### src/rtl/bus_pkg.sv
// Shared definitions for the registered datapath bus gate/arbiter.
// Contents:
//   bus_state_t       - arbiter state encoding (IDLE, DRIVE, FAULT)
//   SEL_BINARY/ONEHOT - values of the SEL_MODE parameter
//   src_slice()       - extracts source k from a flattened source vector
package bus_pkg;

   typedef enum logic [1:0] {
      IDLE  = 2'd0,
      DRIVE = 2'd1,
      FAULT = 2'd2
   } bus_state_t;

   localparam int SEL_BINARY = 0;
   localparam int SEL_ONEHOT = 1;

   // Upper bounds for the generic slice helper; callers zero-extend into
   // this container and keep only the low WIDTH bits of the result.
   localparam int SRC_MAX_WIDTH = 64;
   localparam int SRC_MAX_NSRC  = 16;

   // Source k lives at bits [k*width +: width] of the flattened vector.
   function automatic logic [SRC_MAX_WIDTH-1:0] src_slice(
      input logic [SRC_MAX_NSRC*SRC_MAX_WIDTH-1:0] din,
      input int unsigned                           k,
      input int unsigned                           width
   );
      logic [SRC_MAX_NSRC*SRC_MAX_WIDTH-1:0] shifted;
      shifted = din >> (k * width);
      return shifted[SRC_MAX_WIDTH-1:0];
   endfunction

endpackage

### src/rtl/bus_gate_arbiter_onehot_decode.sv
// One-hot Gate decoder: counts the asserted Gate bits and reports the
// position of the set bit.
// Ports:
//   Gate  in  NSRC          drive enables
//   idx   out $clog2(NSRC)  position of a set bit (meaningful when any && !multi)
//   any   out 1             at least one Gate bit set
//   multi out 1             more than one Gate bit set (bus conflict)
module onehot_decode
   import bus_pkg::*;
#(
   parameter int NSRC = 4
) (
   input  logic [NSRC-1:0]         Gate,
   output logic [$clog2(NSRC)-1:0] idx,
   output logic                    any,
   output logic                    multi
);

   localparam int IW = $clog2(NSRC);
   localparam int CW = $clog2(NSRC + 1);

   logic [CW-1:0] cnt_s;
   logic [IW-1:0] idx_s;

   // Popcount of Gate plus the index of the highest set bit.
   always_comb begin
      cnt_s = '0;
      idx_s = '0;
      for (int i = 0; i < NSRC; i++) begin
         if (Gate[i]) begin
            cnt_s = cnt_s + CW'(1);
            idx_s = IW'(i);
         end else begin
            cnt_s = cnt_s;
         end
      end
   end

   assign idx   = idx_s;
   assign any   = (cnt_s != '0);
   assign multi = (cnt_s > CW'(1));

endmodule

### src/rtl/bus_gate_arbiter.sv
// Registered bus gate/arbiter: places one of NSRC sources onto the shared
// datapath bus one cycle after it is requested, and traps multi-drive
// conflicts in a FAULT state until software clears them.
// Ports:
//   Clk, Reset_n    clock (rising edge), async active-low reset
//   Din             flattened sources, source k at [k*WIDTH +: WIDTH]
//   Gate            one-hot drive enables (SEL_MODE=1)
//   sel, sel_valid  binary source select (SEL_MODE=0)
//   err_clr         leaves FAULT on the edge it is sampled high
//   Dout            registered bus value
//   Dout_valid      Dout was driven by a source on the previous cycle
//   src_id          source that produced Dout
//   conflict        single-cycle multi-drive indication
//   fault           high while in FAULT
module bus_gate_arbiter
   import bus_pkg::*;
#(
   parameter int WIDTH     = 16,
   parameter int NSRC      = 4,
   parameter int SEL_MODE  = 1,
   parameter int HOLD_LAST = 1
) (
   input  logic                    Clk,
   input  logic                    Reset_n,
   input  logic [NSRC*WIDTH-1:0]   Din,
   input  logic [NSRC-1:0]         Gate,
   input  logic [$clog2(NSRC)-1:0] sel,
   input  logic                    sel_valid,
   input  logic                    err_clr,
   output logic [WIDTH-1:0]        Dout,
   output logic                    Dout_valid,
   output logic [$clog2(NSRC)-1:0] src_id,
   output logic                    conflict,
   output logic                    fault
);

   localparam int IW = $clog2(NSRC);

   bus_state_t state_r, state_nxt_s;
   logic [WIDTH-1:0] dout_r, dout_nxt_s;
   logic             valid_r, valid_nxt_s;
   logic [IW-1:0]    src_r, src_nxt_s;
   logic             conflict_r, conflict_nxt_s;
   logic             fault_r;

   logic [IW-1:0]    oh_idx_s;
   logic             oh_any_s, oh_multi_s;
   logic             bin_req_s;
   logic             req_s, multi_s;
   logic [IW-1:0]    idx_s;

   logic [SRC_MAX_NSRC*SRC_MAX_WIDTH-1:0] din_ext_s;
   logic [SRC_MAX_WIDTH-1:0]              slice_s;
   logic                                  unused_s;

   generate
      if (SEL_MODE == SEL_ONEHOT) begin : g_onehot
         onehot_decode #(.NSRC(NSRC)) u_decode (
            .Gate  (Gate),
            .idx   (oh_idx_s),
            .any   (oh_any_s),
            .multi (oh_multi_s)
         );
      end else begin : g_binary
         assign oh_idx_s   = '0;
         assign oh_any_s   = 1'b0;
         assign oh_multi_s = 1'b0;
      end
   endgenerate

   // An out-of-range binary select is treated as no request at all.
   assign bin_req_s = sel_valid && ({1'b0, sel} < (IW+1)'(NSRC));

   // Request decode for the configured select style.
   always_comb begin
      if (SEL_MODE == SEL_ONEHOT) begin
         req_s   = oh_any_s && !oh_multi_s;
         multi_s = oh_multi_s;
         idx_s   = oh_idx_s;
      end else begin
         req_s   = bin_req_s;
         multi_s = 1'b0;
         idx_s   = sel;
      end
   end

   // Zero-extend the sources into the container used by src_slice().
   always_comb begin
      din_ext_s = '0;
      din_ext_s[NSRC*WIDTH-1:0] = Din;
   end

   assign slice_s  = src_slice(din_ext_s, 32'(idx_s), WIDTH);
   assign unused_s = ^{Gate, sel, sel_valid, slice_s};

   // Next-state and next-output logic; everything lands in registers.
   always_comb begin
      state_nxt_s    = state_r;
      dout_nxt_s     = dout_r;
      valid_nxt_s    = 1'b0;
      src_nxt_s      = src_r;
      conflict_nxt_s = 1'b0;
      case (state_r)
         IDLE, DRIVE: begin
            if (multi_s) begin
               state_nxt_s    = FAULT;
               dout_nxt_s     = '0;
               conflict_nxt_s = 1'b1;
            end else if (req_s) begin
               state_nxt_s = DRIVE;
               dout_nxt_s  = slice_s[WIDTH-1:0];
               valid_nxt_s = 1'b1;
               src_nxt_s   = idx_s;
            end else begin
               state_nxt_s = IDLE;
               dout_nxt_s  = (HOLD_LAST != 0) ? dout_r : '0;
            end
         end
         FAULT: begin
            dout_nxt_s = '0;
            // Clearing wins over any request or conflict in the same cycle.
            if (err_clr) begin
               state_nxt_s = IDLE;
            end else begin
               state_nxt_s    = FAULT;
               conflict_nxt_s = multi_s;
            end
         end
         default: begin
            state_nxt_s = IDLE;
            dout_nxt_s  = '0;
         end
      endcase
   end

   // State and output registers.
   always_ff @(posedge Clk or negedge Reset_n) begin
      if (!Reset_n) begin
         state_r    <= IDLE;
         dout_r     <= '0;
         valid_r    <= 1'b0;
         src_r      <= '0;
         conflict_r <= 1'b0;
         fault_r    <= 1'b0;
      end else begin
         state_r    <= state_nxt_s;
         dout_r     <= dout_nxt_s;
         valid_r    <= valid_nxt_s;
         src_r      <= src_nxt_s;
         conflict_r <= conflict_nxt_s;
         fault_r    <= (state_nxt_s == FAULT);
      end
   end

   assign Dout       = dout_r;
   assign Dout_valid = valid_r;
   assign src_id     = src_r;
   assign conflict   = conflict_r;
   assign fault      = fault_r;

endmodule
### config.mk
export PLATFORM = asap7
export DESIGN_NAME = bus_gate_arbiter
export DESIGN_NICKNAME = d
export VERILOG_FILES = /design/src/rtl/bus_pkg.sv /design/src/rtl/bus_gate_arbiter_onehot_decode.sv /design/src/rtl/bus_gate_arbiter.sv
export SDC_FILE = /design/constraint.sdc
export NUM_CORES = 1
export LEC_CHECK = 0
export ABC_CLOCK_PERIOD_IN_PS = 220
export BUFFER_PORTS_ARGS = -buffer_cell BUFx2_ASAP7_75t_R
export CORE_UTILIZATION = 40
export CORNER = BC
export CTS_BUF_LIST = BUFx4_ASAP7_75t_R BUFx8_ASAP7_75t_R
export DETAILED_ROUTE_END_ITERATION = 10
export PLACE_DENSITY = 0.8
export SKIP_CTS_REPAIR_TIMING = 1
export SYNTH_ARGS = -nofsm -noshare
export SYNTH_HDL_FRONTEND = slang
export SYNTH_SLANG_ARGS = --single-unit
### constraint.sdc
# times in ps, capacitances in fF
create_clock -name Clk -period 220 [get_ports Clk]
set_clock_uncertainty 10 [all_clocks]
set_input_delay 33 -clock Clk [delete_from_list [all_inputs] [get_ports Clk]]
set_output_delay 33 -clock Clk [all_outputs]
set_load 0.5 [all_outputs]
### Word-level counts from Yosys, hierarchy flattened

Cells that the tools add are included.

* memories: 0
* memory bits (writable): 0
* flip-flop bits (word level): 23
* input bits: 74
* bits in latches: 0
* output and inout bits: 21
* memory bits (read-only): 0

* multiplexer cells: 20
* $add $sub $neg: 3
* reduce and logical (&&, ||, !) cells: 6
* shifts and indexed selects: 1
* bitwise gates (word level): 1
* equality and inequality tests: 4
* divide/modulo/power cells: 0
* $mul: 0
* $lt $le $gt $ge: 1

Operator list (number)
* 64-bit by 6-bit right shift with 16-bit output: 1
* 16-bit 2-to-1 mux: 3
* 3-bit 2-to-1 mux: 3
* 1-bit 2-to-1 mux: 8
* 2-bit 2-to-1 mux: 4
* 3-bit by 1-bit adder with 3-bit output (second input constant): 2
* 2-bit equality test (second input constant): 2
* 2-bit one-hot mux with 2 select lines: 1
* 3-bit by 1-bit > comparator with 1-bit output (second input constant): 1
* 3-bit inequality test (second input constant): 1
* 3-bit AND reduction: 1
* 3-bit nonzero test: 1
* 1-bit by 1-bit adder with 2-bit output (second input constant): 1
* 2-bit by 1-bit equality test with 1-bit output (second input constant): 1
* 2-bit logical NOT: 1
* 1-bit one-hot mux with 2 select lines: 1
* 2-bit OR reduction: 1
* 1-bit logical AND: 1
* 1-bit logical NOT: 1
* 1-bit inverter: 1

### Longest topological paths before layout

Gate-level depths: netlist of run 1.

* word-level depth: 14
* depth in mapped cells: 6
* gate-level depth less buffers: 4

### Cells and area by module

Synthesis of run 1 repeated with hierarchy kept, for this count alone.

* cell total of the unflattened synthesis: 156
* area total of the unflattened synthesis: 20.091 sq um

By module, submodules not included
* bus_gate_arbiter: times used 1, cells an instance 149, area an instance 19.435 sq um
* onehot_decode: times used 1, cells an instance 7, area an instance 0.656 sq um

### Worst setup path before layout of run 1

OpenSTA, ideal clock, no wires.

* kind: input to register
* start point: input Gate[2]
* end point: register dout_r[13], in the netlist Dout[13]
* stages on the path: 6
* arrival: 143.9 ps
* setup time: 14.7 ps
* buffers on the path: 2
* required time: 195.3 ps
* path slack: 51.4 ps
* cell sequence: BUFx6f -> OR3x1 -> OR2x2 -> AOI21x1 -> BUFx6f -> AO22x2

* longest elaborated chain between the ends: 7

RTL lines
* start, declared: RTL line bus_gate_arbiter.sv:26 `input logic [NSRC-1:0] Gate,`
* 3-bit 2-to-1 mux: RTL line bus_gate_arbiter_onehot_decode.sv:30 `if (Gate[i]) begin`
* 3-bit by 1-bit adder with 3-bit output: RTL line bus_gate_arbiter_onehot_decode.sv:31 `cnt_s = cnt_s + CW'(1);`
* 3-bit 2-to-1 mux: RTL line bus_gate_arbiter_onehot_decode.sv:30
* 3-bit by 1-bit > comparator with 1-bit output: RTL line bus_gate_arbiter_onehot_decode.sv:41 `assign multi = (cnt_s > CW'(1));`
* 1-bit logical NOT: RTL line bus_gate_arbiter.sv:77 `req_s = oh_any_s && !oh_multi_s;`
* 1-bit logical AND: RTL line bus_gate_arbiter.sv:77
* 3-bit inequality test (no line)
* end signal, assigned: RTL line bus_gate_arbiter.sv:147 `dout_r <= dout_nxt_s;`
* end, declared: RTL line bus_gate_arbiter.sv:40 `logic [WIDTH-1:0] dout_r, dout_nxt_s;`

Parallel ways exist; a longest one is shown, timed or not. The select of a mux whose other input is x is not followed.
A chain may end at the register's enable or synchronous reset.

### Final worst setup path of run 1

* start point: register fault_r, in the netlist fault
* end point: output fault

RTL lines
* start, declared: RTL line bus_gate_arbiter.sv:44 `logic fault_r;`
* start signal, assigned: RTL line bus_gate_arbiter.sv:151 `fault_r <= (state_nxt_s == FAULT);`
* end, declared: RTL line bus_gate_arbiter.sv:34 `output logic fault`

No word-level cell between the ends.

==> results.sh, run 1 <==
export IMPL_cp_required_ps=177
export IMPL_crit_path_max_fanout=6
export IMPL_leakagePower_nw=14.2
export IMPL_seqPwrFrac=0.363
export IMPL_finalSetupTns_ps=0
export IMPL_grt_pass1_wl_um=815
export IMPL_setup_viol=0
export IMPL_wire_per_inst_um=1.73
export IMPL_ys_warn_count=1
export IMPL_r2r_end="Dout[14]"
export IMPL_gp_congestion=0.518
export IMPL_critPathLaunchType="register"
export IMPL_die_h_um=9.18
export IMPL_synth_ff_type="DFFASRHQNx1"
export IMPL_cap_violations=0
export IMPL_die_width_um=9.18
export IMPL_worst_r2r_setup_slack_ps=52
export IMPL_wl_m2_um=182
export IMPL_crit_type="reg2out"
export IMPL_ctsRootBufferMaster="BUFx4"
export IMPL_drcViolationCount=0
export IMPL_nNetsFinal=327
export IMPL_worst_pin_slew_ps=82.9
export IMPL_power_uw=341
export IMPL_ir_drop_uv=3510
export IMPL_cts_htree_levels=1
export IMPL_switching_share=0.326
export IMPL_ys_seq_area_frac=0.386
export IMPL_rows=26
export IMPL_ys_ff_latch=21
export IMPL_grt_usage=0.0750
export IMPL_combPwrFrac=0.408
export IMPL_synthCells=142
export IMPL_drtIter0Drc=24
export IMPL_end_kind="output pin"
export IMPL_grt_overflow_total=0
export IMPL_crit_arrival_ps=130
export IMPL_tritoncts="done"
export IMPL_clockBufferDepth=2
export IMPL_ant_nets=0
export IMPL_grt_pass1_vias=1727
export IMPL_synthDistinctLibCells=25
export IMPL_relSlewSlack=0.741
export IMPL_hold_start="err_clr"
export IMPL_finalHoldViolCount=0
export IMPL_io_buffers=91
export IMPL_ios=95
export IMPL_dr_wl_m3_um=234
export IMPL_status="complete, no violations"
export IMPL_min_period_ps=173
export IMPL_syn_to_final_growth_pct=42.7
export IMPL_rsz0062_at_grt="false"
export IMPL_fmax_mhz=5770
export IMPL_period_share=0.788
export IMPL_dieArea_sq_um=84.2
export IMPL_synth_most_common_cell="INVx1"
export IMPL_dr_pass1_iters=2
export IMPL_r2r_cells=3
export IMPL_power_per_cell_area_nw_per_um2=11600
export IMPL_holdPathEnd="fault"
export IMPL_yosysTopAreaCell="DFFASRHQNx1"
export IMPL_clkTransAtPathRegs_ps=17
export IMPL_maxSlewViolCount=0
export IMPL_cts_sinks=21
export IMPL_synth_common_cells="INVx1 (22), DFFASRHQNx1 (21), AND2x2 (17), AO21x1 (17), AO222x2 (16)"
export IMPL_yosys_area_top_type_share=0.386
export IMPL_placed_area_sq_um=29.0
export IMPL_n_antenna_cell=0
export IMPL_synth_area_sq_um=20.6
export IMPL_viasPerCell=6.07
export IMPL_p_int_uw=230
export IMPL_p_sw_uw=111
export IMPL_start_util=0.412
export IMPL_fp_coreArea_sq_um=50.0
export IMPL_hold_depth=3
export IMPL_place_hpwl_um=461
export IMPL_finalWorstSetupSlack_ps=46.6
export IMPL_num_vias=1846
export IMPL_place_ws_ps=23.6
export IMPL_ys_async_sr_fraction=1.00
export IMPL_routed_wl_um=527
export IMPL_clkPwrFrac=0.229
export IMPL_final_area_sq_um=29.4
export IMPL_clk_latency_ps=39
export IMPL_fillers=302
export IMPL_grt_max_degree=22
export IMPL_drive_gt1_frac=0.615
export IMPL_synthTopCellsByArea="DFFASRHQNx1 (39%), AO222x2 (14%), AND2x2 (7.2%), AO21x1 (7.2%), AO22x2 (6.4%)"
export IMPL_timing_rr_start="fault"
export IMPL_cts_buffers=3
export IMPL_syn_area_per_cell_sq_um=0.145
export IMPL_hold_path_class="in2reg"
export IMPL_wl_m4_um=46
## sequential cells by signal (all words and copies together), names as in the netlist
| register | flops |
|---|---|
| Dout | 16 |
| state_r | 1 |
| src_id | 2 |
| conflict | 1 |
| fault | 1 |
## worst max-delay path: stages (launching register included)
cell	delay, ps
DFFASRHQNx1	53
INVx2	20
BUFx2	17
## worst max path at each step
stage               slack (ps)  endpoint    start
finish                      47     fault    fault
global route                43     fault    fault
CTS                         47     fault    fault
detailed placement          24  Dout[14]  Gate[3]
global placement            25   Dout[6]  Gate[3]
floorplan                   51  Dout[13]  Gate[2]
## area by class of cell
| class | count | area, sq um | area share |
|---|---|---|---|
| Tie cell | 21 | 0.919 | 0.0312 |
| Clock buffer | 3 | 0.306 | 0.0104 |
| Inverter | 24 | 1.08 | 0.0367 |
| Clock inverter | 1 | 0.0583 | 0.00198 |
| Tap cell | 52 | 1.52 | 0.0516 |
| Multi-Input combinational cell | 85 | 10.4 | 0.354 |
| Timing Repair Buffer | 97 | 7.14 | 0.243 |
| Sequential cell | 21 | 7.96 | 0.271 |
## placed cells by master, fill, tap and decap left out, types with 4 or more instances in the layout
master       netlist  layout
BUFx3              5       5
AO22x1             7       7
DFFASRHQNx1       21      21
AO22x2             9       9
AND2x2            17      17
INVx1             22      22
AO222x2           16      16
TIEHIx1            1      21
OA21x2             4       4
BUFx2              3      92
AO21x1            17      17
## metal layers
metal / up-vias / global-route usage / part of all wire
M4: 77 / 0.0249 / 0.087
M3: 143 / 0.134 / 0.44
M1: 718 / - / -
M7: - / 0 / 0
M2: 908 / 0.153 / 0.35
M5: 0 / 0.0586 / 0.12
M6: 0 / 0 / 0
## logic make-up after synthesis
family / synth area share
DFF: 0.386
xor gates and xnor gates: 0.00849
and+or+nand+nor: 0.104
AOI/OAI and AO/OA: 0.387
buffers and inverters: 0.105
other: 0.00212
adders and majority gates: 0.00637
## power groups by stage
stage | combinational [mW] | sequential [mW] | clock, mW
final | 0.139 | 0.124 | 0.0782
after global routing | 0.146 | 0.124 | 0.0815
after CTS | 0.139 | 0.124 | 0.0783
after detailed placement | 0.139 | 0.126 | 0
after global placement | 0.138 | 0.126 | 0
after floorplan | 0.0878 | 0.125 | 0
## metrics by stage
stage | util | cells | hold slack, ps
after floorplan | - | 162 | 6.10
after global placement | 0.579 | 299 | 32.8
after detailed placement | 0.579 | 299 | 32.8
after CTS | 0.586 | 303 | -8.61
after global routing | 0.588 | 304 | 0.959
final | 0.588 | 304 | 1.14
Power figures use the tool's default switching activity.
==> run 2: changes to the inputs <==
Settings changed: ABC_CLOCK_PERIOD_IN_PS 220 to 180.
Clock period 220 ps to 180 ps, I/O delays scaled along.
==> run 2 against run 1 <==
Compared with the run above: non-clock buffer count increased by 8; hold slack worse by 0.17 ps; first-iteration DRC count grew 83%; global-route usage about the same; sequential share of layout area is 0.68 points lower; clock power rose by 33%; sequential cell count did not move; sequential power grew 22%; power increased by 26%; worst setup slack got worse by 33 ps; critical path depth did not move; critical endpoint unchanged.
==> results.sh, run 2 (synthesis gave the netlist of run 1 again) <==
export IMPL_r2r_end="Dout[12]"
export IMPL_ctsRootBufferMaster="BUFx4"
export IMPL_period_share=0.926
export IMPL_die_h_um=9.18
export IMPL_die_width_um=9.18
export IMPL_finalNonFillerCells=312
export IMPL_rsz0062_at_grt="false"
export IMPL_timing_rr_start="fault"
export IMPL_crit_chain="INVx2, BUFx2"
export IMPL_wire_per_inst_um=1.68
export IMPL_ant_nets=0
export IMPL_clk_latency_ps=38
export IMPL_worst_r2r_setup_slack_ps=31
export IMPL_hold_path_class="in2async"
export IMPL_start_util=0.412
export IMPL_critPathLaunchType="register"
export IMPL_leakagePower_nw=14.8
export IMPL_clkTransAtPathRegs_ps=16
export IMPL_clockBufferDepth=2
export IMPL_layout_area_seq_sq_um=7.96
export IMPL_cts_htree_levels=1
export IMPL_grt_usage=0.0752
export IMPL_cts_buffers=3
export IMPL_slowest_delay_ps=53
export IMPL_finalHoldViolCount=0
export IMPL_dieArea_sq_um=84.2
export IMPL_drtIter0Drc=44
export IMPL_n_antenna_cell=0
export IMPL_crit_path_max_fanout=6
export IMPL_grt_overflow_total=0
export IMPL_status="complete, no violations"
export IMPL_final_cell_mix="BUFx2 (95), INVx1 (22), DFFASRHQNx1 (21), TIEHIx1 (21)"
export IMPL_r2r_cells=3
export IMPL_dr_pass1_iters=2
export IMPL_finalSetupTns_ps=0
export IMPL_routed_wl_um=523
export IMPL_num_vias=1863
export IMPL_crit_slowest_cell="DFFASRHQNx1"
export IMPL_ir_drop_uv=3490
export IMPL_tritoncts="done"
export IMPL_setup_viol=0
export IMPL_multi_input_area_sq_um=10.4
export IMPL_drive_gt1_frac=0.627
export IMPL_fillers=309
export IMPL_rows=26
export IMPL_end_kind="output pin"
export IMPL_nNetsFinal=335
export IMPL_min_period_ps=167
export IMPL_crit_arrival_ps=130
export IMPL_cap_violations=0
export IMPL_crit_type="reg2out"
export IMPL_fmax_mhz=6000
export IMPL_place_hpwl_um=448
export IMPL_grt_pass1_wl_um=821
export IMPL_fp_coreArea_sq_um=50.0
export IMPL_viasPerCell=5.97
export IMPL_dp_cells=304
export IMPL_syn_to_final_growth_pct=46.4
export IMPL_final_common_cell="BUFx2"
export IMPL_drcViolationCount=0
export IMPL_maxSlewViolCount=0
export IMPL_cts_sinks=21
export IMPL_grt_max_degree=22
export IMPL_cp_required_ps=143
export IMPL_power_uw=430
export IMPL_largest_reg_flops=16
export IMPL_io_buffers=91
export IMPL_power_per_cell_area_nw_per_um2=14300
export IMPL_relSlewSlack=0.890
export IMPL_worst_pin_slew_ps=35.1
export IMPL_gp_congestion=0.516
export IMPL_grt_pass1_vias=1769
export IMPL_ios=95
## run 2: power by group
group          switching, mW  internal, mW
registers            0.00914         0.142
logic                 0.0740         0.101
clock network         0.0503        0.0532
total                  0.133         0.297
## run 2: final cells by class
cell class | instances | area share
Tap cell | 52 | 0.0503
Sequential cell | 21 | 0.264
Timing Repair Buffer | 105 | 0.261
Multi-Input combinational cell | 85 | 0.346
Clock buffer | 4 | 0.0135
Inverter | 24 | 0.0358
Tie cell | 21 | 0.0304
## run 2: how the worst max path moves through the flow
stage,start,to,depth (start not counted)
floorplan,Gate[2],Dout[13],6
global placement,Gate[3],Dout[6],6
detailed placement,Gate[3],Dout[12],6
CTS,fault,fault,2
global route,fault,fault,2
finish,fault,fault,2
## run 2: worst max-delay path, delay by kind of cell, from the launching register on
kind                   cells  cell delay (ps)
flip-flops                 1               53
buffers and inverters      2               38
## run 2: layer usage
metal	routed length, um	part of all wire	track usage
M7	0	0	0
M6	0	0	0
M5	62	0.12	0.0601
M4	46	0.088	0.0239
M3	239	0.46	0.137
M2	175	0.33	0.151
## run 2: metrics by stage
step	utilization	cell area (sq um)	setup slack, ps	hold slack [ps]
after floorplan	-	21.5	17.4	0.0965
after global placement	0.589	29.5	13.1	26.6
after detailed placement	0.589	29.5	10.3	26.8
after CTS	0.597	29.9	12.5	-13.9
after global routing	0.603	30.2	8.31	2.76
final	0.603	30.2	13.4	0.977
==> run 3: changes to the inputs <==
Settings changed: CELL_PAD_IN_SITES_DETAIL_PLACEMENT set to 2, CELL_PAD_IN_SITES_GLOBAL_PLACEMENT set to 2, CORE_UTILIZATION 40 to 27, PLACE_DENSITY 0.8 to 0.88, RECOVER_POWER set to 25.
==> run 3 against run 2 <==
Compared with the run above: maximum frequency is 1.1% lower; register-to-register slack worse by 15 ps; worst setup slack worse by 1.9 ps; critical path type unchanged.
==> results.sh, run 3 (synthesis gave the netlist of run 1 again) <==
export IMPL_status="complete, no violations"
export IMPL_grt_overflow_total=0
export IMPL_nNetsFinal=333
export IMPL_die_h_um=10.7
export IMPL_viasPerCell=5.98
export IMPL_cp_required_ps=143
export IMPL_grt_usage=0.0663
export IMPL_clk_latency_ps=38
export IMPL_crit_type="reg2out"
export IMPL_leakagePower_nw=14.6
export IMPL_maxSlewViolCount=0
export IMPL_power_per_cell_area_nw_per_um2=14200
export IMPL_cp_top_family="flip-flops"
export IMPL_finalNonFillerCells=322
export IMPL_ctsRootBufferMaster="BUFx4"
export IMPL_fillers=484
export IMPL_cap_violations=0
export IMPL_wl_m2_um=210
export IMPL_clkTransAtPathRegs_ps=17
export IMPL_rsz0062_at_grt="false"
export IMPL_cts_htree_levels=1
export IMPL_dp_cells=313
export IMPL_end_kind="output pin"
export IMPL_grt_max_degree=22
export IMPL_slowest_delay_ps=53
export IMPL_largest_reg_flops=16
export IMPL_clockBufferDepth=2
export IMPL_crit_path_max_fanout=6
export IMPL_finalSetupTns_ps=0
export IMPL_syn_to_final_growth_pct=47.2
export IMPL_drcViolationCount=0
export IMPL_ios=95
export IMPL_finalWorstSetupSlack_ps=11.5
export IMPL_dieArea_sq_um=115
export IMPL_start_util=0.274
export IMPL_dr_wl_m3_um=298
export IMPL_final_common_cell="BUFx2"
export IMPL_ir_drop_uv=3270
export IMPL_grt_pass1_vias=2053
export IMPL_rows=32
export IMPL_fp_coreArea_sq_um=75.1
export IMPL_drive_gt1_frac=0.624
export IMPL_fmax_mhz=5930
export IMPL_utilization=0.404
export IMPL_drtIter0Drc=37
export IMPL_cts_buffers=3
export IMPL_hold_path_class="in2reg"
export IMPL_final_cell_mix="BUFx2 (96), INVx1 (22), DFFASRHQNx1 (21), TIEHIx1 (21)"
export IMPL_gp_congestion=0.517
export IMPL_crit_slowest_cell="DFFASRHQNx1"
export IMPL_num_vias=1925
export IMPL_finalHoldViolCount=0
export IMPL_ant_nets=0
export IMPL_routed_wl_um=633
export IMPL_tritoncts="done"
export IMPL_grt_pass1_wl_um=962
export IMPL_critPathLaunchType="register"
export IMPL_place_ws_ps=7.94
export IMPL_wire_per_inst_um=1.97
export IMPL_wl_m4_um=32
export IMPL_setup_viol=0
export IMPL_period_share=0.936
export IMPL_die_width_um=10.7
export IMPL_cts_sinks=21
export IMPL_place_hpwl_um=544
export IMPL_holdWs_ps=4.53
export IMPL_worst_pin_slew_ps=75.4
export IMPL_relSlewSlack=0.764
export IMPL_n_antenna_cell=0
export IMPL_crit_arrival_ps=132
export IMPL_io_buffers=91
export IMPL_crit_chain="INVx2, BUFx2"
export IMPL_dr_pass1_iters=4
export IMPL_min_period_ps=169
export IMPL_critical_path_buf_inv_count=2
-- run 3: cell count changes in the layout (fill, tap and decap cells not counted), sizes merged --
cell	previous run	this run
BUF	109	107
-- run 3: final cells by class --
class,count,area [sq um],share of cell area
clock buffers,4,0.408,0.0135
inverters,24,1.08,0.0356
multi-input cells,85,10.4,0.344
flip-flops and latches,21,7.96,0.263
well taps,64,1.87,0.0615
tie cells,21,0.919,0.0303
repair buffers,103,7.67,0.253
-- run 3: metrics by stage --
| step | instance area [sq um] | power (mW) |
|---|---|---|
| after global placement | 29.6 | 0.327 |
| after floorplan | 21.5 | 0.261 |
| after global routing | 30.3 | 0.448 |
| final | 30.3 | 0.432 |
| after CTS | 30.0 | 0.433 |
| after detailed placement | 29.6 | 0.330 |
-- run 3: tightest hold or removal path, stage by stage --
cell,delay (ps)
BUFx2,13
INVx1,8
AO32x1,18
-- run 3: power by group --
group / internal (mW) / switching [mW]
sequential: 0.142 / 0.00920
clock: 0.0532 / 0.0509
combinational: 0.101 / 0.0758
total: 0.296 / 0.136
-- run 3: worst paths after layout --
kind | to | cells after the start | slack (ps) | from
max reg2reg | Dout[9] | 2 | 16 | fault
max in group asynchronous | src_id[0] | 5 | 108 | Reset_n
min | src_id[1] | 3 | 5 | Gate[0]
min reg2reg | Dout[13] | 2 | 37 | Dout[13]
max | fault | 2 | 11 | fault
min in group asynchronous | fault | 4 | 8 | Reset_n
-- run 3: per-layer routing --
layer / GRT usage / share of wire
M2: 0.129 / 0.33
M3: 0.136 / 0.47
M4: 0.00753 / 0.051
M5: 0.0533 / 0.14
M6: 0 / 0
M7: 0 / 0
